Note: the PDK is modified. The flow below ran on ASAP7 with modified .lib files, in which the cells' delays, pin capacitances and power were randomly rescaled. The results are therefore not those of the original ASAP7. The other PDK files (.lef, .gds, wire RC) are unchanged.

`src/rtl/pc_gen_if.sv`:
```
// pc_gen_if: fetch-control bundle between the core's decode/execute logic and pc_gen.
// master = core side driving select/operands, slave = pc_gen returning PC and RAS state.
interface pc_gen_if #(
  parameter int DW = 32
);
  logic          stall;
  logic [1:0]    PCsrc;
  logic [DW-1:0] ImmOp;
  logic [DW-1:0] rs1_val;
  logic          is_call;
  logic          is_ret;
  logic [DW-1:0] PCC;
  logic [DW-1:0] pc_plus4;
  logic          misaligned;
  logic [DW-1:0] ras_top;
  logic          ras_valid;

  modport master (
    output stall, PCsrc, ImmOp, rs1_val, is_call, is_ret,
    input  PCC, pc_plus4, misaligned, ras_top, ras_valid
  );

  modport slave (
    input  stall, PCsrc, ImmOp, rs1_val, is_call, is_ret,
    output PCC, pc_plus4, misaligned, ras_top, ras_valid
  );
endinterface

```
`src/rtl/pc_gen.sv`:
```
// pc_gen: next-PC selection (seq/branch/jalr/trap) with misaligned-target redirect and stall.
// Optional return-address stack is built when the PC_RAS_EN macro is defined.
module pc_gen #(
  parameter int            DW        = 32,
  parameter logic [DW-1:0] RESET_VEC = {DW{1'b0}},
  parameter logic [DW-1:0] TRAP_VEC  = DW'(32'h0000_0100),
  parameter int            RAS_DEPTH = 4
) (
  input  logic     clk,
  input  logic     rst,
  pc_gen_if.slave  bus
);
  localparam logic [DW-1:0] C_FOUR = DW'(3'd4);

  logic [DW-1:0] r_pc;
  logic          r_mis;
  logic [DW-1:0] w_pc_plus4;
  logic [DW-1:0] w_jalr_sum;
  logic [DW-1:0] w_cand;
  logic [DW-1:0] w_next;
  logic          w_chk;
  logic          w_mis;

  assign w_pc_plus4 = r_pc + C_FOUR;
  assign w_jalr_sum = bus.rs1_val + bus.ImmOp;

  // Only computed targets (branch, jalr) can be misaligned; those redirect to the trap vector.
  always_comb begin
    w_cand = w_pc_plus4;
    w_chk  = 1'b0;
    case (bus.PCsrc)
      2'd0: begin w_cand = w_pc_plus4;                    w_chk = 1'b0; end
      2'd1: begin w_cand = r_pc + bus.ImmOp;              w_chk = 1'b1; end
      2'd2: begin w_cand = {w_jalr_sum[DW-1:1], 1'b0};    w_chk = 1'b1; end
      2'd3: begin w_cand = TRAP_VEC;                      w_chk = 1'b0; end
      default: begin w_cand = w_pc_plus4;                 w_chk = 1'b0; end
    endcase
    w_mis = w_chk & (w_cand[1:0] != 2'b00);
    if (w_mis) begin
      w_next = TRAP_VEC;
    end else begin
      w_next = w_cand;
    end
  end

  always_ff @(posedge clk) begin
    if (rst) begin
      r_pc  <= RESET_VEC;
      r_mis <= 1'b0;
    end else if (bus.stall) begin
      r_pc  <= r_pc;
      r_mis <= 1'b0;
    end else begin
      r_pc  <= w_next;
      r_mis <= w_mis;
    end
  end

  assign bus.PCC        = r_pc;
  assign bus.pc_plus4   = w_pc_plus4;
  assign bus.misaligned = r_mis;

`ifdef PC_RAS_EN
  localparam int         PW     = $clog2(RAS_DEPTH);
  localparam logic [PW:0] C_FULL = (PW+1)'(RAS_DEPTH);

  logic [DW-1:0] r_ras [RAS_DEPTH];
  logic [PW-1:0] r_ptr;
  logic [PW:0]   r_cnt;
  logic [PW-1:0] w_ptr_nxt;
  logic [PW:0]   w_cnt_nxt;
  logic [PW-1:0] w_wr_idx;
  logic          w_wr_en;

  // call+ret on a non-empty stack replaces the top; on an empty stack it falls through to a push.
  always_comb begin
    w_ptr_nxt = r_ptr;
    w_cnt_nxt = r_cnt;
    w_wr_en   = 1'b0;
    w_wr_idx  = r_ptr;
    if (bus.is_call && bus.is_ret && (r_cnt != {(PW+1){1'b0}})) begin
      w_wr_en  = 1'b1;
      w_wr_idx = r_ptr;
    end else if (bus.is_call) begin
      w_wr_en   = 1'b1;
      w_wr_idx  = r_ptr + PW'(1'b1);
      w_ptr_nxt = r_ptr + PW'(1'b1);
      if (r_cnt != C_FULL) begin
        w_cnt_nxt = r_cnt + (PW+1)'(1'b1);
      end else begin
        w_cnt_nxt = r_cnt;
      end
    end else if (bus.is_ret && (r_cnt != {(PW+1){1'b0}})) begin
      w_ptr_nxt = r_ptr - PW'(1'b1);
      w_cnt_nxt = r_cnt - (PW+1)'(1'b1);
    end else begin
      w_ptr_nxt = r_ptr;
      w_cnt_nxt = r_cnt;
    end
  end

  always_ff @(posedge clk) begin
    if (rst) begin
      r_ptr <= {PW{1'b0}};
      r_cnt <= {(PW+1){1'b0}};
    end else if (!bus.stall) begin
      r_ptr <= w_ptr_nxt;
      r_cnt <= w_cnt_nxt;
    end else begin
      r_ptr <= r_ptr;
      r_cnt <= r_cnt;
    end
  end

  // Storage needs no reset: entries are only visible while count is non-zero.
  always_ff @(posedge clk) begin
    if (!rst && !bus.stall && w_wr_en) begin
      r_ras[w_wr_idx] <= w_pc_plus4;
    end
  end

  assign bus.ras_valid = (r_cnt != {(PW+1){1'b0}});
  assign bus.ras_top   = bus.ras_valid ? r_ras[r_ptr] : {DW{1'b0}};
`else
  logic w_unused;
  assign w_unused      = ^{bus.is_call, bus.is_ret, RAS_DEPTH[0]};
  assign bus.ras_valid = 1'b0;
  assign bus.ras_top   = {DW{1'b0}};
`endif
endmodule

```
`src/flat_wrapper.sv`:
```
// flat-port wrapper written by rule: the top's interface ports become plain ports
module pc_gen_flat 
#(
  parameter int            DW        = 32,
  parameter logic [DW-1:0] RESET_VEC = {DW{1'b0}},
  parameter logic [DW-1:0] TRAP_VEC  = DW'(32'h0000_0100),
  parameter int            RAS_DEPTH = 4
)
  (clk, rst, bus_stall, bus_PCsrc, bus_ImmOp, bus_rs1_val, bus_is_call, bus_is_ret, bus_PCC, bus_pc_plus4, bus_misaligned, bus_ras_top, bus_ras_valid);
  pc_gen_if #(.DW(DW)) bus_i ();
  input  logic clk;
  input  logic rst;
  input wire logic [$bits(bus_i.stall)-1:0] bus_stall;
  input wire logic [$bits(bus_i.PCsrc)-1:0] bus_PCsrc;
  input wire logic [$bits(bus_i.ImmOp)-1:0] bus_ImmOp;
  input wire logic [$bits(bus_i.rs1_val)-1:0] bus_rs1_val;
  input wire logic [$bits(bus_i.is_call)-1:0] bus_is_call;
  input wire logic [$bits(bus_i.is_ret)-1:0] bus_is_ret;
  output wire logic [$bits(bus_i.PCC)-1:0] bus_PCC;
  output wire logic [$bits(bus_i.pc_plus4)-1:0] bus_pc_plus4;
  output wire logic [$bits(bus_i.misaligned)-1:0] bus_misaligned;
  output wire logic [$bits(bus_i.ras_top)-1:0] bus_ras_top;
  output wire logic [$bits(bus_i.ras_valid)-1:0] bus_ras_valid;
  assign bus_i.stall = bus_stall;
  assign bus_i.PCsrc = bus_PCsrc;
  assign bus_i.ImmOp = bus_ImmOp;
  assign bus_i.rs1_val = bus_rs1_val;
  assign bus_i.is_call = bus_is_call;
  assign bus_i.is_ret = bus_is_ret;
  assign bus_PCC = bus_i.PCC;
  assign bus_pc_plus4 = bus_i.pc_plus4;
  assign bus_misaligned = bus_i.misaligned;
  assign bus_ras_top = bus_i.ras_top;
  assign bus_ras_valid = bus_i.ras_valid;
  pc_gen #(.DW(DW), .RESET_VEC(RESET_VEC), .TRAP_VEC(TRAP_VEC), .RAS_DEPTH(RAS_DEPTH)) u_core (.clk(clk), .rst(rst), .bus(bus_i));
endmodule
```
`config.mk`:
```
export PLATFORM = asap7
export DESIGN_NAME = pc_gen_flat
export DESIGN_NICKNAME = d
export VERILOG_FILES = /design/src/rtl/pc_gen_if.sv /design/src/rtl/pc_gen.sv /design/src/flat_wrapper.sv
export SDC_FILE = /design/constraint.sdc
export NUM_CORES = 1
export LEC_CHECK = 0
export BC_NLDM_LIB_FILES = /design/modified/asap7sc7p5t_AO_RVT_FF_nldm_211120.lib /design/modified/asap7sc7p5t_INVBUF_RVT_FF_nldm_220122.lib /design/modified/asap7sc7p5t_OA_RVT_FF_nldm_211120.lib /design/modified/asap7sc7p5t_SIMPLE_RVT_FF_nldm_211120.lib /design/modified/asap7sc7p5t_SEQ_RVT_FF_nldm_220123.lib
export CAP_MARGIN = 25
export CORE_ASPECT_RATIO = 0.8
export CORE_UTILIZATION = 60
export CORNER = BC
export CTS_BUF_LIST = BUFx4_ASAP7_75t_R
export DETAILED_ROUTE_END_ITERATION = 8
export DONT_BUFFER_PORTS = 1
export PLACE_DENSITY = 0.79
export SYNTH_ARGS = -nofsm -noshare
export SYNTH_HDL_FRONTEND = slang
export SYNTH_SLANG_ARGS = --single-unit
```
`constraint.sdc`:
```
# times in ps, capacitances in fF
create_clock -name clk -period 645 [get_ports clk]
set_input_delay 0 -clock clk [delete_from_list [all_inputs] [get_ports clk]]
set_output_delay 0 -clock clk [all_outputs]
set_load 0.5 [all_outputs]
```
`asap7_excerpts/config.mk`:
```
# Excerpt of asap7/config.mk
# A value set with ?= is a default, which the design's own settings replace.
export DONT_USE_CELLS          = *x1p*_ASAP7* *xp*_ASAP7*
export DONT_USE_CELLS          += SDF* ICG*
export PLACE_DENSITY ?= 0.60
export MIN_ROUTING_LAYER       ?= M2
export MIN_CLK_ROUTING_LAYER   ?= M4
export MAX_ROUTING_LAYER       ?= M7
```
`asap7_excerpts/tech.lef`:
```
# Excerpt of asap7/lef/asap7_tech_1x_201209.lef
LAYER M2
  TYPE ROUTING ;
  DIRECTION HORIZONTAL ;
  WIDTH 0.018 ;
  PITCH 0.045 0.036 ;
END M2
LAYER M3
  TYPE ROUTING ;
  DIRECTION VERTICAL ;
  PITCH 0.036 ;
  WIDTH 0.018 ;
END M3
LAYER M4
  TYPE ROUTING ;
  DIRECTION HORIZONTAL ;
  PITCH 0.048 ;
  WIDTH 0.024 ;
END M4
LAYER M5
  TYPE ROUTING ;
  DIRECTION VERTICAL ;
  PITCH 0.048 ;
  WIDTH 0.024 ;
END M5
LAYER M6
  TYPE ROUTING ;
  DIRECTION HORIZONTAL ;
  PITCH 0.064 ;
  WIDTH 0.032 ;
END M6
LAYER M7
  TYPE ROUTING ;
  DIRECTION VERTICAL ;
  PITCH 0.064 ;
  WIDTH 0.032 ;
  TYPE ROUTING ;
  DIRECTION VERTICAL ;
END M7
# Excerpt of asap7/lef/asap7sc7p5t_28_R_1x_220121a.lef
SITE asap7sc7p5t
  CLASS CORE ;
  SIZE 0.054 BY 0.270 ;
END asap7sc7p5t
```
`asap7_excerpts/setRC.tcl`:
```
# Excerpt of asap7/setRC.tcl
# kohm/um and fF/um, for estimates until the routed wires are extracted.
set_layer_rc -layer M2 -resistance 4.62311E-02 -capacitance 1.84542E-01
set_layer_rc -layer M3 -resistance 3.63251E-02 -capacitance 1.53955E-01
set_layer_rc -layer M4 -resistance 2.03083E-02 -capacitance 1.89434E-01
set_layer_rc -layer M5 -resistance 1.93005E-02 -capacitance 1.71593E-01
set_layer_rc -layer M6 -resistance 1.18619E-02 -capacitance 1.76146E-01
set_layer_rc -layer M7 -resistance 1.25311E-02 -capacitance 1.47030E-01
set_wire_rc -signal -resistance 3.23151E-02 -capacitance 1.73323E-01
set_wire_rc -clock -resistance 5.13971E-02 -capacitance 1.44549E-01
```
`asap7_excerpts/modified/cells.lib`:
```
/* modified .lib (not the original values) */
/* An excerpt, not the whole library; the values are the modified ones that the flow read. It holds,
   for a selection of cell families, the type with the most instances after synthesis of run 1. Some
   cells of the worst setup path after layout of run 1 are included. Some of that path's arcs have
   their delay table, with only the index points near the path's slews and loads. Where several
   tables fit an arc's edges, the slowest sets its delay; tables that set no delay on this path are
   left out. Further tables are examples, with their first few index points only. Units and nominal
   conditions, the same in each file, are given once. Everything else is left out. */
/* /design/modified/asap7sc7p5t_AO_RVT_FF_nldm_211120.lib (modified) */
library (asap7sc7p5t_AO_RVT_FF_nldm_211120) {
  delay_model : table_lookup;
  capacitive_load_unit (1,ff);
  leakage_power_unit : "1pW";
  time_unit : "1ps";
  voltage_unit : "1V";
  nom_voltage : 0.77;
  lu_table_template (delay_template_7x7_x1) {
    variable_1 : input_net_transition;
    variable_2 : total_output_net_capacitance;
  }
  cell (AO21x1_ASAP7_75t_R) {
    area : 0.08748;
    leakage_power () {
      value : 110.72;
    }
    pin (Y) {
      direction : output;
      function : "(A1 * A2) + (B)";
      max_capacitance : 46.08;
    }
    pin (A1) {
      direction : input;
      capacitance : 0.75641;
    }
    pin (A2) {
      direction : input;
      capacitance : 0.773691;
    }
    pin (B) {
      direction : input;
      capacitance : 0.774045;
    }
  }
  cell (AO32x1_ASAP7_75t_R) {
    area : 0.11664;
    pin (Y) {
      direction : output;
      function : "(A1 * A2 * A3) + (B1 * B2)";
      max_capacitance : 46.08;
      timing () {
        related_pin : "A3";
        timing_sense : positive_unate;
        timing_type : combinational;
        when : "(A1 * A2 * B1 * !B2)";
        cell_fall (delay_template_7x7_x1) {
          index_1 ("10, 20");
          index_2 ("0.72, 1.44");
          values ( \
            "29.8815, 33.1001", \
            "33.014, 36.2335" \
          );
        }
      }
    }
    pin (A1) {
      direction : input;
      capacitance : 0.678238;
    }
    pin (A2) {
      direction : input;
      capacitance : 0.573079;
    }
    pin (A3) {
      direction : input;
      capacitance : 0.631287;
    }
    pin (B1) {
      direction : input;
      capacitance : 0.592809;
    }
    pin (B2) {
      direction : input;
      capacitance : 0.540569;
    }
  }
}
/* /design/modified/asap7sc7p5t_INVBUF_RVT_FF_nldm_220122.lib (modified) */
library (asap7sc7p5t_INVBUF_RVT_FF_nldm_211120) {
  lu_table_template (delay_template_7x7_x1) {
    variable_1 : input_net_transition;
    variable_2 : total_output_net_capacitance;
  }
  cell (BUFx2_ASAP7_75t_R) {
    area : 0.0729;
    leakage_power () {
      value : 71.3225;
    }
    pin (Y) {
      direction : output;
      function : "A";
      max_capacitance : 92.16;
      timing () {
        related_pin : "A";
        timing_sense : positive_unate;
        timing_type : combinational;
        cell_rise (delay_template_7x7_x1) {
          index_1 ("5, 10, 20");
          index_2 ("1.44, 2.88");
          values ( \
            "13.603, 16.0545", \
            "15.2375, 17.6828", \
            "18.1342, 20.5642" \
          );
        }
      }
    }
    pin (A) {
      direction : input;
      capacitance : 0.721303;
    }
  }
  cell (INVx1_ASAP7_75t_R) {
    area : 0.04374;
    leakage_power () {
      value : 35.5517;
    }
    pin (Y) {
      direction : output;
      function : "!A";
      max_capacitance : 46.08;
      timing () {
        related_pin : "A";
        timing_sense : negative_unate;
        timing_type : combinational;
        cell_rise (delay_template_7x7_x1) {
          index_1 ("5, 10");
          index_2 ("0.72, 1.44, 2.88");
          values ( \
            "8.03097, 11.0846, 17.0642", \
            "10.3164, 13.685, 19.6376" \
          );
        }
      }
    }
    pin (A) {
      direction : input;
      capacitance : 0.847808;
    }
  }
}
/* /design/modified/asap7sc7p5t_OA_RVT_FF_nldm_211120.lib (modified) */
library (asap7sc7p5t_OA_RVT_FF_nldm_211120) {
  lu_table_template (delay_template_7x7_x1) {
    variable_1 : input_net_transition;
    variable_2 : total_output_net_capacitance;
  }
  cell (OA211x2_ASAP7_75t_R) {
    area : 0.11664;
    pin (Y) {
      direction : output;
      function : "(A1 * B * C) + (A2 * B * C)";
      max_capacitance : 92.16;
      timing () {
        related_pin : "A2";
        timing_sense : positive_unate;
        timing_type : combinational;
        cell_fall (delay_template_7x7_x1) {
          index_1 ("5, 10, 20, 40");
          index_2 ("1.44, 2.88");
          values ( \
            "34.2833, 38.591", \
            "36.2786, 40.5691", \
            "40.9897, 45.2808", \
            "49.6724, 53.9283" \
          );
        }
      }
    }
    pin (A1) {
      direction : input;
      capacitance : 0.589871;
    }
    pin (A2) {
      direction : input;
      capacitance : 0.621757;
    }
    pin (B) {
      direction : input;
      capacitance : 0.476349;
    }
    pin (C) {
      direction : input;
      capacitance : 0.487514;
    }
  }
  cell (OA21x2_ASAP7_75t_R) {
    area : 0.10206;
    leakage_power () {
      value : 125.497;
    }
    pin (Y) {
      direction : output;
      function : "(A1 * B) + (A2 * B)";
      max_capacitance : 92.16;
    }
    pin (A1) {
      direction : input;
      capacitance : 0.674009;
    }
    pin (A2) {
      direction : input;
      capacitance : 0.706854;
    }
    pin (B) {
      direction : input;
      capacitance : 0.69359;
    }
  }
}
/* /design/modified/asap7sc7p5t_SIMPLE_RVT_FF_nldm_211120.lib (modified) */
library (asap7sc7p5t_SIMPLE_RVT_FF_nldm_250407) {
  lu_table_template (delay_template_7x7) {
    variable_1 : input_net_transition;
    variable_2 : total_output_net_capacitance;
  }
  power_lut_template (power_template_7x7) {
    variable_1 : input_transition_time;
    variable_2 : total_output_net_capacitance;
  }
  cell (AND2x2_ASAP7_75t_R) {
    area : 0.08748;
    cell_leakage_power : 123.376;
    leakage_power () {
      value : 123.376;
    }
    pin (Y) {
      direction : output;
      function : "(A * B)";
      max_capacitance : 92.16;
      timing () {
        related_pin : "A";
        timing_sense : positive_unate;
        timing_type : combinational;
        cell_rise (delay_template_7x7) {
          index_1 ("5, 10, 20");
          index_2 ("1.44, 2.88");
          values ( \
            "14.6598, 17.17", \
            "15.6383, 18.1461", \
            "17.3846, 19.9057" \
          );
        }
      }
      internal_power () {
        related_pin : "B";
        rise_power (power_template_7x7) {
          index_1 ("5, 10");
          index_2 ("1.44, 2.88, 5.76");
          values ( \
            "0.565925, 0.584823, 0.603013", \
            "0.557367, 0.573886, 0.593916" \
          );
        }
      }
    }
    pin (A) {
      direction : input;
      capacitance : 0.74084;
    }
    pin (B) {
      direction : input;
      capacitance : 0.755884;
    }
  }
  cell (MAJx2_ASAP7_75t_R) {
    area : 0.13122;
    cell_leakage_power : 177.393;
    leakage_power () {
      value : 177.393;
    }
    pin (Y) {
      direction : output;
      function : "(A * B) + (A * C) + (B * C)";
      max_capacitance : 92.16;
      timing () {
        related_pin : "A";
        timing_sense : positive_unate;
        timing_type : combinational;
        cell_rise (delay_template_7x7) {
          index_1 ("5, 10");
          index_2 ("1.44, 2.88");
          values ( \
            "19.9275, 23.0106", \
            "21.6594, 24.7377" \
          );
        }
      }
    }
    pin (A) {
      direction : input;
      capacitance : 0.96373;
    }
    pin (B) {
      direction : input;
      capacitance : 1.82602;
    }
    pin (C) {
      direction : input;
      capacitance : 1.57251;
    }
  }
  cell (NAND2x1_ASAP7_75t_R) {
    area : 0.08748;
    cell_leakage_power : 98.5808;
    leakage_power () {
      value : 98.5808;
    }
    pin (Y) {
      direction : output;
      function : "(!A) + (!B)";
      max_capacitance : 46.08;
      timing () {
        related_pin : "A";
        timing_sense : negative_unate;
        timing_type : combinational;
        cell_rise (delay_template_7x7) {
          index_1 ("5, 10");
          index_2 ("0.72, 1.44");
          values ( \
            "8.91818, 11.2208", \
            "10.8031, 13.1194" \
          );
        }
      }
    }
    pin (A) {
      direction : input;
      capacitance : 1.30557;
    }
    pin (B) {
      direction : input;
      capacitance : 1.30747;
    }
  }
  cell (NOR2x1_ASAP7_75t_R) {
    area : 0.08748;
    cell_leakage_power : 35.7809;
    leakage_power () {
      value : 35.7809;
    }
    pin (Y) {
      direction : output;
      function : "(!A * !B)";
      max_capacitance : 46.08;
      timing () {
        related_pin : "A";
        timing_sense : negative_unate;
        timing_type : combinational;
        cell_rise (delay_template_7x7) {
          index_1 ("5, 10, 20");
          index_2 ("0.72, 1.44, 2.88");
          values ( \
            "6.10934, 7.81028, 11.1371", \
            "7.20671, 8.96194, 12.3054", \
            "8.62048, 10.7132, 14.4283" \
          );
        }
      }
    }
    pin (A) {
      direction : input;
      capacitance : 1.52522;
    }
    pin (B) {
      direction : input;
      capacitance : 1.54587;
    }
  }
  cell (OR2x2_ASAP7_75t_R) {
    area : 0.08748;
    cell_leakage_power : 101.459;
    leakage_power () {
      value : 101.459;
    }
    pin (Y) {
      direction : output;
      function : "(A) + (B)";
      max_capacitance : 92.16;
    }
    pin (A) {
      direction : input;
      capacitance : 0.671719;
    }
    pin (B) {
      direction : input;
      capacitance : 0.669289;
    }
  }
  cell (OR3x2_ASAP7_75t_R) {
    area : 0.10206;
    pin (Y) {
      direction : output;
      function : "(A) + (B) + (C)";
      max_capacitance : 92.16;
      timing () {
        related_pin : "C";
        timing_sense : positive_unate;
        timing_type : combinational;
        cell_fall (delay_template_7x7) {
          index_1 ("20, 40");
          index_2 ("2.88, 5.76, 11.52");
          values ( \
            "49.6964, 57.5341, 70.6868", \
            "54.7046, 62.6539, 75.8834" \
          );
        }
      }
    }
    pin (A) {
      direction : input;
      capacitance : 0.765848;
    }
    pin (B) {
      direction : input;
      capacitance : 0.717367;
    }
    pin (C) {
      direction : input;
      capacitance : 0.752787;
    }
  }
  cell (TIELOx1_ASAP7_75t_R) {
    area : 0.04374;
    cell_leakage_power : 1.8313;
    leakage_power () {
      value : 1.8313;
    }
    pin (L) {
      direction : output;
      function : "0";
    }
  }
  cell (XNOR2x2_ASAP7_75t_R) {
    area : 0.16038;
    cell_leakage_power : 126.579;
    leakage_power () {
      value : 126.579;
    }
    pin (Y) {
      direction : output;
      function : "(A * B) + (!A * !B)";
      max_capacitance : 92.16;
      timing () {
        related_pin : "B";
        timing_sense : positive_unate;
        timing_type : combinational;
        when : "A";
        cell_fall (delay_template_7x7) {
          index_1 ("10, 20");
          index_2 ("1.44, 2.88");
          values ( \
            "22.7657, 25.7517", \
            "25.2444, 28.214" \
          );
        }
      }
      internal_power () {
        related_pin : "B";
        rise_power (power_template_7x7) {
          index_1 ("5, 10, 20");
          index_2 ("1.44, 2.88, 5.76");
          values ( \
            "1.15313, 1.17133, 1.18678", \
            "1.14212, 1.15923, 1.17562", \
            "1.13544, 1.15289, 1.16943" \
          );
        }
      }
    }
    pin (A) {
      direction : input;
      capacitance : 1.49349;
    }
    pin (B) {
      direction : input;
      capacitance : 1.39979;
    }
  }
}
/* /design/modified/asap7sc7p5t_SEQ_RVT_FF_nldm_220123.lib (modified) */
library (asap7sc7p5t_SEQ_RVT_FF_nldm_220123) {
  lu_table_template (delay_template_7x7) {
    variable_1 : input_net_transition;
    variable_2 : total_output_net_capacitance;
  }
  power_lut_template (passive_power_template_7x1) {
    variable_1 : input_transition_time;
  }
  cell (DFFHQNx1_ASAP7_75t_R) {
    area : 0.2916;
    leakage_power () {
      value : 167.275;
    }
    pin (QN) {
      direction : output;
      function : "IQN";
      max_capacitance : 46.08;
      timing () {
        related_pin : "CLK";
        timing_sense : non_unate;
        timing_type : rising_edge;
        cell_fall (delay_template_7x7) {
          index_1 ("20, 40");
          index_2 ("2.88, 5.76, 11.52");
          values ( \
            "42.1405, 50.2935, 63.9032", \
            "45.7468, 53.8996, 67.4998" \
          );
        }
      }
    }
    pin (CLK) {
      direction : input;
      capacitance : 0.662953;
      internal_power () {
        when : "(!D * !QN)";
        fall_power (passive_power_template_7x1) {
          index_1 ("5, 10");
          values ( \
            "0.70804, 0.702325" \
          );
        }
      }
    }
    pin (D) {
      direction : input;
      capacitance : 0.789114;
    }
    ff (IQN,IQNN) {
      clocked_on : "CLK";
      next_state : "!D";
    }
  }
}
```
Results with the modified .lib:
# [The excerpt's cells in the synthesized netlist of run 1]
[synth_cell_usage] lib_cell="AND2x2" n=113 total_area_um2=9.885
[synth_cell_usage] lib_cell="BUFx2" n=84 total_area_um2=6.124
[synth_cell_usage] lib_cell="XNOR2x2" n=79 total_area_um2=12.670
[synth_cell_usage] lib_cell="AO21x1" n=71 total_area_um2=6.211
[synth_cell_usage] lib_cell="INVx1" n=50 total_area_um2=2.187
[synth_cell_usage] lib_cell="MAJx2" n=46 total_area_um2=6.036
[synth_cell_usage] lib_cell="DFFHQNx1" n=33 total_area_um2=9.623
[synth_cell_usage] lib_cell="OA21x2" n=31 total_area_um2=3.164
[synth_cell_usage] lib_cell="OR2x2" n=31 total_area_um2=2.712
[synth_cell_usage] lib_cell="OA211x2" n=23 total_area_um2=2.683
[synth_cell_usage] lib_cell="NOR2x1" n=20 total_area_um2=1.750
[synth_cell_usage] lib_cell="NAND2x1" n=13 total_area_um2=1.137
[synth_cell_usage] lib_cell="AO32x1" n=7 total_area_um2=0.816
[synth_cell_usage] lib_cell="OR3x2" n=2 total_area_um2=0.204
[synth_cell_usage] lib_cell="TIELOx1" n=1 total_area_um2=0.044
[synth_cell_usage] lib_cell="types not in the excerpt (28)" n=272 total_area_um2=36.683
[synth_cell_usage] lib_cell="all cells" n=876 total_area_um2=101.929

# [Cell delays on the worst setup path of the routed design of run 1]
# Loads are pin plus wire capacitance. Wire resistance can move a delay away from a plain table lookup.
[layout_path_start] path_type="register -> register" launch_clk_at_ps=49.7
[layout_arcs] lib_cell="DFFHQNx1" arc="CLK -> QN" edges="rise -> fall" wire_delay_in_ps=0.0 input_slew_ps=23.7 output_load_fF=5.99 cell_delay_ps=51.2 out_arrival_ps=100.9
[layout_arcs] lib_cell="OR4x2" arc="B -> Y" edges="fall -> fall" wire_delay_in_ps=0.3 input_slew_ps=37.3 output_load_fF=6.72 cell_delay_ps=77.3 out_arrival_ps=178.4
[layout_arcs] lib_cell="OR5x1" arc="D -> Y" edges="fall -> fall" wire_delay_in_ps=0.8 input_slew_ps=44.3 output_load_fF=2.32 cell_delay_ps=71.6 out_arrival_ps=250.8
[layout_arcs] lib_cell="OR4x2" arc="B -> Y" edges="fall -> fall" wire_delay_in_ps=0.3 input_slew_ps=34.2 output_load_fF=6.83 cell_delay_ps=76.2 out_arrival_ps=327.3
[layout_arcs] lib_cell="OR4x2" arc="C -> Y" edges="fall -> fall" wire_delay_in_ps=1.3 input_slew_ps=45.6 output_load_fF=3.83 cell_delay_ps=71.0 out_arrival_ps=399.6
[layout_arcs] lib_cell="OR3x2" arc="C -> Y" edges="fall -> fall" wire_delay_in_ps=0.6 input_slew_ps=32.1 output_load_fF=4.51 cell_delay_ps=57.0 out_arrival_ps=457.2
[layout_arcs] lib_cell="OR3x2" arc="C -> Y" edges="fall -> fall" wire_delay_in_ps=0.4 input_slew_ps=32.1 output_load_fF=2.99 cell_delay_ps=52.9 out_arrival_ps=510.5
[layout_arcs] lib_cell="OR2x2" arc="B -> Y" edges="fall -> fall" wire_delay_in_ps=0.3 input_slew_ps=24.7 output_load_fF=1.35 cell_delay_ps=36.0 out_arrival_ps=546.8
[layout_arcs] lib_cell="XNOR2x2" arc="B -> Y" edges="fall -> fall" wire_delay_in_ps=0.1 input_slew_ps=13.5 output_load_fF=1.53 cell_delay_ps=23.8 out_arrival_ps=570.7
[layout_arcs] lib_cell="AO32x1" arc="A3 -> Y" edges="fall -> fall" wire_delay_in_ps=0.1 input_slew_ps=10.9 output_load_fF=0.85 cell_delay_ps=30.7 out_arrival_ps=601.5
[layout_arcs] lib_cell="OA211x2" arc="A2 -> Y" edges="fall -> fall" wire_delay_in_ps=0.1 input_slew_ps=13.8 output_load_fF=1.07 cell_delay_ps=37.0 out_arrival_ps=638.5
[layout_path_end] arrival_ps=638.7 t_required_ps=694.1 setup_slack_ps=55.5

Results with the modified .lib:
==> results of run 1 <==
==> cells in the final DEF, fill, tap and decap left out, types with 5 or more instances in the layout <==
cell type | Yosys | layout
OR3x1 | 15 | 15
AO22x1 | 25 | 25
MAJx2 | 46 | 46
OAI21x1 | 11 | 11
NOR2x1 | 20 | 20
NAND2x1 | 13 | 13
AO21x1 | 71 | 71
XOR2x2 | 61 | 61
BUFx4 | 0 | 5
BUFx2 | 84 | 13
AO211x2 | 5 | 5
TIELOx1 | 1 | 33
OR2x2 | 31 | 31
OR4x1 | 5 | 5
AND4x1 | 12 | 12
AND3x1 | 42 | 42
OAI22x1 | 17 | 17
AOI21x1 | 8 | 8
INVx1 | 50 | 50
AO32x1 | 7 | 7
AND2x2 | 113 | 113
OA22x2 | 5 | 5
OA21x2 | 31 | 31
AOI22x1 | 8 | 8
AO221x1 | 29 | 29
XNOR2x2 | 79 | 79
DFFHQNx1 | 33 | 33
OA211x2 | 23 | 23
==> registers in the layout, summed over array words and instances (netlist names) <==
register	cells
u_core.bus.PCC	32
u_core.bus.misaligned	1
==> worst max path at each step <==
stage	slack (ps)	end	cells after the start	from
after floorplan	67	u_core.bus.PCC[31]$_SDFFE_PP0N_	11	u_core.bus.PCC[2]$_SDFFE_PP0N_
after global placement	60	u_core.bus.PCC[31]$_SDFFE_PP0N_	10	u_core.bus.PCC[3]$_SDFFE_PP0N_
after detailed placement	55	u_core.bus.PCC[31]$_SDFFE_PP0N_	10	u_core.bus.PCC[3]$_SDFFE_PP0N_
after CTS	59	u_core.bus.PCC[31]$_SDFFE_PP0N_	10	u_core.bus.PCC[3]$_SDFFE_PP0N_
after global routing	47	u_core.bus.PCC[31]$_SDFFE_PP0N_	10	u_core.bus.PCC[3]$_SDFFE_PP0N_
final	55	u_core.bus.PCC[31]$_SDFFE_PP0N_	10	u_core.bus.PCC[3]$_SDFFE_PP0N_
==> through the flow <==
step                      cells  cell area, um2  utilization (%)  total power [mW]  hold WS (ps)
after global routing        931           101.6            61.65            0.3879         5.483
after CTS                   931           101.6            61.65            0.3758         3.533
after detailed placement    910           99.83            60.60            0.3198         16.03
after floorplan             908           103.3                -            0.3160         14.78
final                       931           101.6            61.65            0.3777         6.291
after global placement      910           99.83            60.60            0.3184         15.28
==> where the power goes <==
part           internal (mW)  switching (mW)  leakage [nW]
Clock                 0.0127          0.0422         0.525
Combinational          0.114           0.119          76.6
Sequential            0.0810         0.00881          6.00
==> per-layer routing <==
| metal | share of wire (%) | up-vias |
|---|---|---|
| M6 | 0 | 0 |
| M3 | 45 | 787 |
| M1 | - | 2984 |
| M4 | 17 | 118 |
| M7 | 0 | - |
| M5 | 4.3 | 0 |
| M2 | 33 | 4345 |
==> critical path: stages (launching register included) <==
cell and delay [ps]:
DFFHQNx1 51, OR4x2 77, OR5x1 72, OR4x2 76, OR4x2 71, OR3x2 57, OR3x2 53, OR2x2 36
XNOR2x2 24, AO32x1 31, OA211x2 37
==> cell type report <==
type | instances | area (um2) | share of cell area (%)
clock inverter | 3 | 0.2624 | 0.2584
sequential | 33 | 9.623 | 9.476
inverter | 50 | 2.187 | 2.154
clock buffer | 5 | 0.5103 | 0.5025
tie | 33 | 1.443 | 1.421
tap | 84 | 2.449 | 2.412
timing repair buffer | 16 | 1.210 | 1.192
multi-input combinational | 707 | 83.86 | 82.58
==> kinds of logic after synthesis <==
group	Yosys count	share of synthesized area [%]
flip-flops	33	9.441
AND/OR/NAND/NOR	265	23.52
buffers and inverters	135	8.239
AO/OA/AOI/OAI	254	30.41
adder cells (fa/ha/maj)	48	6.322
other	1	0.04291
XOR/XNOR	140	22.03
==> repair_timing <==
item	4_1_cts	5_1_grt
endpoints found under the setup margin	0	0
endpoints found under the hold margin	23	0
setup buffers	0	0
hold buffers	13	0
==> results.sh, run 1 <==
export IMPL_m4_usage_pct=6.079
export IMPL_route_detailed_drc=0
export IMPL_power_density_nw_per_um2=3719
export IMPL_setup_tns_ps=0
export IMPL_htreeDepth=2
export IMPL_finClkSkew_ps=3.593
export IMPL_cts_tree="built"
export IMPL_first_pass_iters=4
export IMPL_vias=8234
export IMPL_cp_required_ps=694
export IMPL_rows=42
export IMPL_ir_worst_vdd_v=0.001448
export IMPL_hpwlAfterDp_um=2078
export IMPL_seq_area_frac_synth_pct=9.441
export IMPL_ios=169
export IMPL_grt_pass1_vias=7524
export IMPL_grt_pass1_wl_um=3917
export IMPL_grt_max_degree=26
export IMPL_whs_path_depth=3
export IMPL_worstMarginPinSlew_ps=214.1
export IMPL_r2r_start="u_core.bus.PCC[3]$_SDFFE_PP0N_"
export IMPL_worst_slack_ps=55.48
export IMPL_arrival_ps=639
export IMPL_endpoint_kind="flip-flop"
export IMPL_m4_length_um=459
export IMPL_ctsResizeCount=0
export IMPL_hp_class="in2reg"
export IMPL_synth_cell_types=43
export IMPL_synth_area_top_cells="XNOR2x2 (12%), AND2x2 (9.7%), XOR2x2 (9.6%)"
export IMPL_cts_root_buf="BUFx4"
export IMPL_viasPerCell=8.844
export IMPL_synth_top_cell_by_area="XNOR2x2"
export IMPL_async_flop_share_pct=0
export IMPL_ant_nets=0
export IMPL_avgRoutedWirePerCell_um=2.822
export IMPL_finalNetCount=919
export IMPL_min_to="u_core.bus.PCC[30]$_SDFFE_PP0N_"
export IMPL_rsz0062_at_grt="false"
export IMPL_wl_m3_um=1175
export IMPL_die_w_um=16.57
export IMPL_drt_iter0_drc=208
export IMPL_min_period_over_period_pct=91.40
export IMPL_io_buffers=0
export IMPL_slew_headroom_pct=33.09
export IMPL_synth_seq_cells=33
export IMPL_ff2ff_path_depth=10
export IMPL_hold_start="rst"
export IMPL_clock_latency_ps=50
export IMPL_drive_above_1_share_pct=51.83
export IMPL_synth_common_cells="AND2x2 (113), BUFx2 (84), XNOR2x2 (79)"
export IMPL_setup_viol=0
export IMPL_dpl_worst_slack_ps=55.11
export IMPL_drv_cap=0
export IMPL_min_period_ps=589.5
export IMPL_path_clk_slew_ps=24
export IMPL_cts_sinks=33
export IMPL_drt_wl_total_um=2627
export IMPL_dieArea_um2=226.3
export IMPL_grt_busiest_layer="M2"
export IMPL_start_util_pct=61.88
export IMPL_max_freq_mhz=1696
export IMPL_crit_fanout=6
export IMPL_synth_ff_type="DFFHQNx1"
export IMPL_hold_viol_final=0
export IMPL_grt_use_m2_pct=29.56
export IMPL_grt_use_total_pct=13.59
export IMPL_syn_area_um2=101.9
export IMPL_r2r_slack_ps=55
export IMPL_area_growth_pct=-0.3718
export IMPL_wl_m2_um=876
export IMPL_cts_buffer_depth=2
export IMPL_cts_buffers=5
export IMPL_report_final_slew_viol_count=0
export IMPL_p_leak_nw=83.12
export IMPL_r2r_end="u_core.bus.PCC[31]$_SDFFE_PP0N_"
export IMPL_coreArea_um2=164.7
export IMPL_overflow=0
export IMPL_critPathLaunchType="flip-flop"
export IMPL_status="finished, final reports clean"
export IMPL_syn_area_per_cell_um2=0.1164
export IMPL_synth_top_area_share_pct=12.43
export IMPL_gp_congestion=0.5861
export IMPL_synthMostInstantiatedCell="AND2x2"
export IMPL_netlist_instances=876
export IMPL_die_y_um=13.66
export IMPL_diodes=0
export IMPL_crit_type="reg2reg"
export IMPL_grt_util_m3_pct=27.26
export IMPL_fillers=894
export IMPL_ys_warn_count=1
No activity file was read; power rests on OpenSTA's default activity.
==> run 2, diff against run 1 <==
--- a/config.mk
+++ b/config.mk
@@ -8,12 +8,14 @@
 export BC_NLDM_LIB_FILES = /design/modified/asap7sc7p5t_AO_RVT_FF_nldm_211120.lib /design/modified/asap7sc7p5t_INVBUF_RVT_FF_nldm_220122.lib /design/modified/asap7sc7p5t_OA_RVT_FF_nldm_211120.lib /design/modified/asap7sc7p5t_SIMPLE_RVT_FF_nldm_211120.lib /design/modified/asap7sc7p5t_SEQ_RVT_FF_nldm_220123.lib
 export CAP_MARGIN = 25
 export CORE_ASPECT_RATIO = 0.8
+export CORE_MARGIN = 2.5
 export CORE_UTILIZATION = 60
 export CORNER = BC
 export CTS_BUF_LIST = BUFx4_ASAP7_75t_R
 export DETAILED_ROUTE_END_ITERATION = 8
 export DONT_BUFFER_PORTS = 1
 export PLACE_DENSITY = 0.79
+export RECOVER_POWER = 25
 export SYNTH_ARGS = -nofsm -noshare
 export SYNTH_HDL_FRONTEND = slang
 export SYNTH_SLANG_ARGS = --single-unit
Results with the modified .lib:
==> run 2 against run 1 <==
  * Flip-flop and latch count stayed put
  * Worst setup slack improved by 1.6 ps
  * Largest power group unchanged
  * Maximum frequency rose by 0.28%
  * Clock skew down 0.31 ps
  * Count of clock-buffer cells in the layout did not move
  * Total power shrank 0.22%
  * Die area up 44%
  * Cell area hardly changed
==> results.sh, run 2 (synthesized netlist as in run 1, its figures left out) <==
export IMPL_status="finished, final reports clean"
export IMPL_htreeDepth=2
export IMPL_crit_type="reg2reg"
export IMPL_cts_tree="built"
export IMPL_r2r_slack_ps=57
export IMPL_overflow=0
export IMPL_cpMostUsedCell="OR4x2"
export IMPL_setup_viol=0
export IMPL_finalNetCount=919
export IMPL_switching_power_uw=169.2
export IMPL_final_common_cell="AND2x2"
export IMPL_max_stage_delay_ps=78
export IMPL_worstMarginPinSlew_ps=218.4
export IMPL_finClkSkew_ps=3.282
export IMPL_viasPerCell=8.873
export IMPL_grt_use_total_pct=9.971
export IMPL_min_to="u_core.bus.PCC[30]$_SDFFE_PP0N_"
export IMPL_hold_viol_final=0
export IMPL_r2r_end="u_core.bus.PCC[31]$_SDFFE_PP0N_"
export IMPL_vias=8261
export IMPL_ctsResizeCount=0
export IMPL_io_buffers=0
export IMPL_fin_util_pct=61.64
export IMPL_arrival_ps=637
export IMPL_die_y_um=16.66
export IMPL_grt_max_degree=26
export IMPL_cts_root_buf="BUFx4"
export IMPL_rsz0062_at_grt="false"
export IMPL_p_leak_nw=83.08
export IMPL_power_density_nw_per_um2=3712
export IMPL_area_growth_pct=-0.3865
export IMPL_largest_reg_flops=32
export IMPL_grt_pass1_wl_um=4153
export IMPL_cp_required_ps=694
export IMPL_internal_power_uw=207.6
export IMPL_slew_headroom_pct=31.76
export IMPL_seqPwrFrac_pct=23.8
export IMPL_grt_pass1_vias=7419
export IMPL_drive_above_1_share_pct=51.83
export IMPL_ff2ff_path_depth=10
export IMPL_combinationalPowerShare_pct=62.0
export IMPL_hold_start="rst"
export IMPL_cts_hold_buf=13
export IMPL_cts_buffer_depth=2
export IMPL_ir_worst_vdd_v=0.001605
export IMPL_dieArea_um2=326.0
export IMPL_crit_chain="OR4x2 > OR5x1 > OR4x2 > OR4x2 > OR3x2 > OR3x2 > OR2x2 > XNOR2x2 > AO32x1 > OA211x2"
export IMPL_wl_m2_um=902
export IMPL_route_detailed_drc=0
export IMPL_path_clk_slew_ps=22
export IMPL_final_cell_mix="AND2x2 (113), XNOR2x2 (79), AO21x1 (71)"
export IMPL_coreArea_um2=164.7
export IMPL_cp_slowest_cell="OR4x2"
export IMPL_cts_buffers=5
export IMPL_report_final_slew_viol_count=0
export IMPL_hp_class="in2reg"
export IMPL_r2r_start="u_core.bus.PCC[3]$_SDFFE_PP0N_"
export IMPL_ios=169
export IMPL_avgRoutedWirePerCell_um=3.076
export IMPL_rows=42
export IMPL_m4_length_um=516
export IMPL_wl_m3_um=1283
export IMPL_die_w_um=19.57
export IMPL_drt_wl_total_um=2864
export IMPL_switching_share_pct=44.90
export IMPL_max_freq_mhz=1701
export IMPL_power_share_clock_pct=14.2
export IMPL_ant_nets=0
export IMPL_critPathLaunchType="flip-flop"
export IMPL_cts_sinks=33
export IMPL_drt_iter0_drc=268
export IMPL_drv_cap=0
export IMPL_setup_tns_ps=0
export IMPL_diodes=0
export IMPL_gp_congestion=0.5651
export IMPL_min_period_over_period_pct=91.14
export IMPL_crit_fanout=6
export IMPL_clock_latency_ps=50
export IMPL_start_util_pct=61.88
export IMPL_first_pass_iters=4
export IMPL_hpwlAfterDp_um=2323
export IMPL_cts_setup_buffers=0
export IMPL_min_period_ps=587.9
export IMPL_endpoint_kind="flip-flop"
export IMPL_whs_path_depth=3
[run 2: how the worst max path moves through the flow]
stage / endpoint / from
finish: u_core.bus.PCC[31]$_SDFFE_PP0N_ / u_core.bus.PCC[3]$_SDFFE_PP0N_
global route: u_core.bus.PCC[31]$_SDFFE_PP0N_ / u_core.bus.PCC[3]$_SDFFE_PP0N_
CTS: u_core.bus.PCC[31]$_SDFFE_PP0N_ / u_core.bus.PCC[3]$_SDFFE_PP0N_
detailed placement: u_core.bus.PCC[31]$_SDFFE_PP0N_ / u_core.bus.PCC[3]$_SDFFE_PP0N_
global placement: u_core.bus.PCC[31]$_SDFFE_PP0N_ / u_core.bus.PCC[3]$_SDFFE_PP0N_
floorplan: u_core.bus.PCC[31]$_SDFFE_PP0N_ / u_core.bus.PCC[2]$_SDFFE_PP0N_
[run 2: cell type report]
class / instances / area (um2)
Clock inverter: 3 / 0.2624
Inverter: 50 / 2.187
Timing Repair Buffer: 16 / 1.196
Sequential cell: 33 / 9.623
Tie cell: 33 / 1.443
Fill cell: 881 / 63.19
Clock buffer: 5 / 0.5103
Tap cell: 84 / 2.449
Multi-Input combinational cell: 707 / 83.86
[run 2: power groups by stage]
stage / clock network (mW) / logic (mW) / registers [mW]
floorplan: 0 / 0.226 / 0.0902
finish: 0.0536 / 0.234 / 0.0897
global route: 0.0562 / 0.241 / 0.0901
CTS: 0.0541 / 0.232 / 0.0896
detailed placement: 0 / 0.228 / 0.0927
global placement: 0 / 0.227 / 0.0925
[run 2: layer usage]
layer  vias to the layer above  GRT usage (%)  part of all wire [%]
M6                           0              0                     0
M2                        4339          20.06                    31
M1                        2984              -                     -
M3                         779          19.25                    45
M5                           0          3.487                   5.7
M4                         159          5.900                    18
M7                           -              0                     0
[run 2: worst max-delay path: cells and delay by family, from the launching register on]
family / cells / cell delay (ps)
AOI/OAI and AO/OA: 2 / 66
DFF: 1 / 51
xor gates and xnor gates: 1 / 24
and+or+nand+nor: 7 / 441
[run 2: stage by stage]
stage	setup WS (ps)	total power [mW]	area, um2	hold slack (ps)	cells
after floorplan	66.85	0.3160	103.3	14.78	908
after global placement	59.32	0.3192	99.83	16.60	910
after detailed placement	55.48	0.3207	99.83	16.57	910
after CTS	59.46	0.3758	101.6	2.523	931
after global routing	48.00	0.3876	101.5	6.205	931
final	57.13	0.3769	101.5	6.054	931
==> run 3, diff against run 2 <==
--- a/config.mk
+++ b/config.mk
@@ -5,6 +5,7 @@
 export SDC_FILE = /design/constraint.sdc
 export NUM_CORES = 1
 export LEC_CHECK = 0
+export ABC_AREA = 1
 export BC_NLDM_LIB_FILES = /design/modified/asap7sc7p5t_AO_RVT_FF_nldm_211120.lib /design/modified/asap7sc7p5t_INVBUF_RVT_FF_nldm_220122.lib /design/modified/asap7sc7p5t_OA_RVT_FF_nldm_211120.lib /design/modified/asap7sc7p5t_SIMPLE_RVT_FF_nldm_211120.lib /design/modified/asap7sc7p5t_SEQ_RVT_FF_nldm_220123.lib
 export CAP_MARGIN = 25
 export CORE_ASPECT_RATIO = 0.8
@@ -16,6 +17,7 @@
 export DONT_BUFFER_PORTS = 1
 export PLACE_DENSITY = 0.79
 export RECOVER_POWER = 25
+export SETUP_SLACK_MARGIN = 5.0
 export SYNTH_ARGS = -nofsm -noshare
 export SYNTH_HDL_FRONTEND = slang
 export SYNTH_SLANG_ARGS = --single-unit
Results with the modified .lib:
==> run 3 against run 2 <==
  * Register-to-register slack improved by 190 ps
  * Via count rose by 22%
  * Routed wire length rose by 15%
  * Area after synthesis rose by 39%
  * Maximum frequency rose by 46%
==> results.sh, run 3 <==
export IMPL_status="finished, final reports clean"
export IMPL_finalNetCount=1392
export IMPL_p_leak_nw=89.71
export IMPL_ff2ff_path_depth=10
export IMPL_diodes=0
export IMPL_ctsResizeCount=0
export IMPL_ios=169
export IMPL_max_freq_mhz=2483
export IMPL_fillers=1312
export IMPL_io_buffers=0
export IMPL_report_final_slew_viol_count=0
export IMPL_synth_area_top_cells="NOR2x1 (26%), AOI21x1 (8.3%), NAND2x1 (8.3%)"
export IMPL_grt_max_degree=30
export IMPL_r2r_end="u_core.bus.PCC[26]$_SDFFE_PP0N_"
export IMPL_dieArea_um2=415.2
export IMPL_drt_iter0_drc=92
export IMPL_arrival_ps=438
export IMPL_syn_area_um2=141.4
export IMPL_final_common_cell="NOR2x1"
export IMPL_r2r_slack_ps=242
export IMPL_gp_congestion=0.5643
export IMPL_largest_reg_flops=32
export IMPL_ys_warn_count=1
export IMPL_min_period_ps=402.7
export IMPL_synth_top_area_share_pct=25.98
export IMPL_async_flop_share_pct=0
export IMPL_synth_ff_type="DFFHQNx1"
export IMPL_cts_tree="built"
export IMPL_setup_tns_ps=0
export IMPL_rsz0062_at_grt="false"
export IMPL_whs_path_depth=4
export IMPL_grt_pass1_wl_um=4899
export IMPL_wl_m3_um=1459
export IMPL_hpwlAfterDp_um=2994
export IMPL_dp_cells=1406
export IMPL_ant_nets=0
export IMPL_worst_slack_ps=242.3
export IMPL_crit_fanout=29
export IMPL_drive_above_1_share_pct=21.67
export IMPL_grt_pass1_vias=9047
export IMPL_drt_wl_total_um=3302
export IMPL_final_cell_count_no_fill=1420
export IMPL_r2r_start="u_core.bus.PCC[0]$_SDFFE_PP0N_"
export IMPL_overflow=0
export IMPL_first_pass_iters=3
export IMPL_setup_viol=0
export IMPL_hp_class="in2reg"
export IMPL_m4_length_um=498
export IMPL_power_density_nw_per_um2=3215
export IMPL_crit_type="reg2reg"
export IMPL_cts_buffer_depth=2
export IMPL_synth_top_cell_by_area="NOR2x1"
export IMPL_syn_area_per_cell_um2=0.1042
export IMPL_netlist_instances=1357
export IMPL_die_w_um=22.17
export IMPL_viasPerCell=7.124
export IMPL_drv_cap=0
export IMPL_die_y_um=18.73
export IMPL_htreeDepth=2
export IMPL_cp_required_ps=681
export IMPL_slew_headroom_pct=30.74
export IMPL_hold_start="bus_rs1_val[1]"
export IMPL_worstMarginPinSlew_ps=221.6
export IMPL_finalPower_uw=445.9
export IMPL_wl_m2_um=1088
export IMPL_cts_root_buf="BUFx4"
export IMPL_path_clk_slew_ps=22
export IMPL_finClkSkew_ps=3.406
export IMPL_route_detailed_drc=0
export IMPL_avgRoutedWirePerCell_um=2.325
export IMPL_seq_area_frac_synth_pct=6.804
export IMPL_cts_buffers=5
export IMPL_final_cell_mix="NOR2x1 (420), INVx1 (141), NAND2x1 (134)"
export IMPL_endpoint_kind="flip-flop"
export IMPL_synth_seq_cells=33
export IMPL_vias=10116
export IMPL_critPathLaunchType="flip-flop"
export IMPL_min_to="u_core.bus.misaligned$_SDFF_PP0_"
export IMPL_synth_common_cells="NOR2x1 (420), NAND2x1 (134), INVx1 (123)"
export IMPL_start_util_pct=61.20
export IMPL_hold_viol_final=0
export IMPL_clock_latency_ps=48
export IMPL_area_growth_pct=-1.918
export IMPL_synthMostInstantiatedCell="NOR2x1"
export IMPL_cts_sinks=33
export IMPL_dpl_worst_slack_ps=259.0
export IMPL_min_period_over_period_pct=62.43
export IMPL_rows=50
export IMPL_ir_worst_vdd_v=0.001149
export IMPL_synth_cell_types=46
export IMPL_coreArea_um2=231.1
export IMPL_grt_use_total_pct=9.411
==> run 3: changes by cell type in the layout (fill, tap and decap cells not counted), sizes merged, moves of 46 or more <==
cell   before  now
NOR3        2   64
XNOR2      79   33
AND2      113   54
AO21       71   24
NOR2       20  455
NAND2      13  154
INV        53  178
AOI21       8  101
==> run 3: timing repair <==
| action | CTS | global route |
|---|---|---|
| hold endpoints to repair | 33 | 0 |
| hold buffers | 5 | 0 |
| setup buffers | 0 | 0 |
==> run 3: cell type report <==
cell class                      count  area [um2]  area share (%)
Tap cell                          100       2.916           2.102
Clock buffer                        5      0.5103          0.3679
Multi-Input combinational cell   1062       114.9           82.82
Sequential cell                    33       9.623           6.937
Tie cell                           33       1.443           1.041
Inverter                          175       8.252           5.949
Timing Repair Buffer                9      0.8894          0.6412
Clock inverter                      3      0.2041          0.1472
==> run 3: metrics by stage <==
stage	util, %	cell area, um2	hold WS [ps]
3_3_place_gp	59.61	137.8	3.988
3_5_place_dp	59.61	137.8	5.026
2_1_floorplan	-	142.8	13.32
4_1_cts	60.08	138.8	1.501
5_1_grt	60.03	138.7	4.089
6_report	60.03	138.7	2.113
==> run 3: how the worst max path moves through the flow <==
stage | cells past startpoint | to | start | slack (ps)
after CTS | 10 | u_core.bus.PCC[3]$_SDFFE_PP0N_ | u_core.bus.PCC[0]$_SDFFE_PP0N_ | 260
after global placement | 9 | u_core.bus.PCC[8]$_SDFFE_PP0N_ | u_core.bus.PCC[0]$_SDFFE_PP0N_ | 264
final | 10 | u_core.bus.PCC[26]$_SDFFE_PP0N_ | u_core.bus.PCC[0]$_SDFFE_PP0N_ | 242
after detailed placement | 9 | u_core.bus.PCC[8]$_SDFFE_PP0N_ | u_core.bus.PCC[0]$_SDFFE_PP0N_ | 259
after floorplan | 16 | u_core.bus.PCC[24]$_SDFFE_PP0N_ | u_core.bus.PCC[0]$_SDFFE_PP0N_ | 328
after global routing | 10 | u_core.bus.PCC[26]$_SDFFE_PP0N_ | u_core.bus.PCC[0]$_SDFFE_PP0N_ | 230
==> run 3: report_power, final <==
group / switching (mW) / leakage [nW] / total (mW) / internal, mW
Combinational: 0.216 / 83.3 / 0.307 / 0.0905
Clock: 0.0371 / 0.454 / 0.0491 / 0.0120
Sequential: 0.00948 / 6.00 / 0.0900 / 0.0806
Total: 0.263 / 89.7 / 0.446 / 0.183
==> run 3: metal layers <==
| metal | vias up | GRT usage (%) | part of all wire, % |
|---|---|---|---|
| M3 | 681 | 17.92 | 44 |
| M2 | 5260 | 20.57 | 33 |
| M1 | 4009 | - | - |
| M4 | 166 | 3.704 | 15 |
| M6 | 0 | 0 | 0 |
| M7 | - | 0 | 0 |
| M5 | 0 | 3.694 | 7.7 |
==> run 3: cells by family (layout without fill, tap and decap cells) <==
kind of cell | after synthesis | after routing | share of synthesized area (%)
and+or+nand+nor | 763 | 763 | 53.40
buffers and inverters | 261 | 192 | 11.94
AOI/OAI and AO/OA | 191 | 191 | 15.56
xor gates and xnor gates | 103 | 103 | 11.70
DFF | 33 | 33 | 6.804
adders and majority gates | 5 | 5 | 0.5670
other | 1 | 33 | 0.03093
==> run 3: critical path, stage by stage (launching register included) <==
cell      delay [ps]
DFFHQNx1          42
INVx1             31
NAND2x2           23
FAx1              40
OA21x2            34
AO21x1            28
NOR2x1            18
INVx2             88
AOI21x1           44
NOR2x1            15
NOR2x1             8
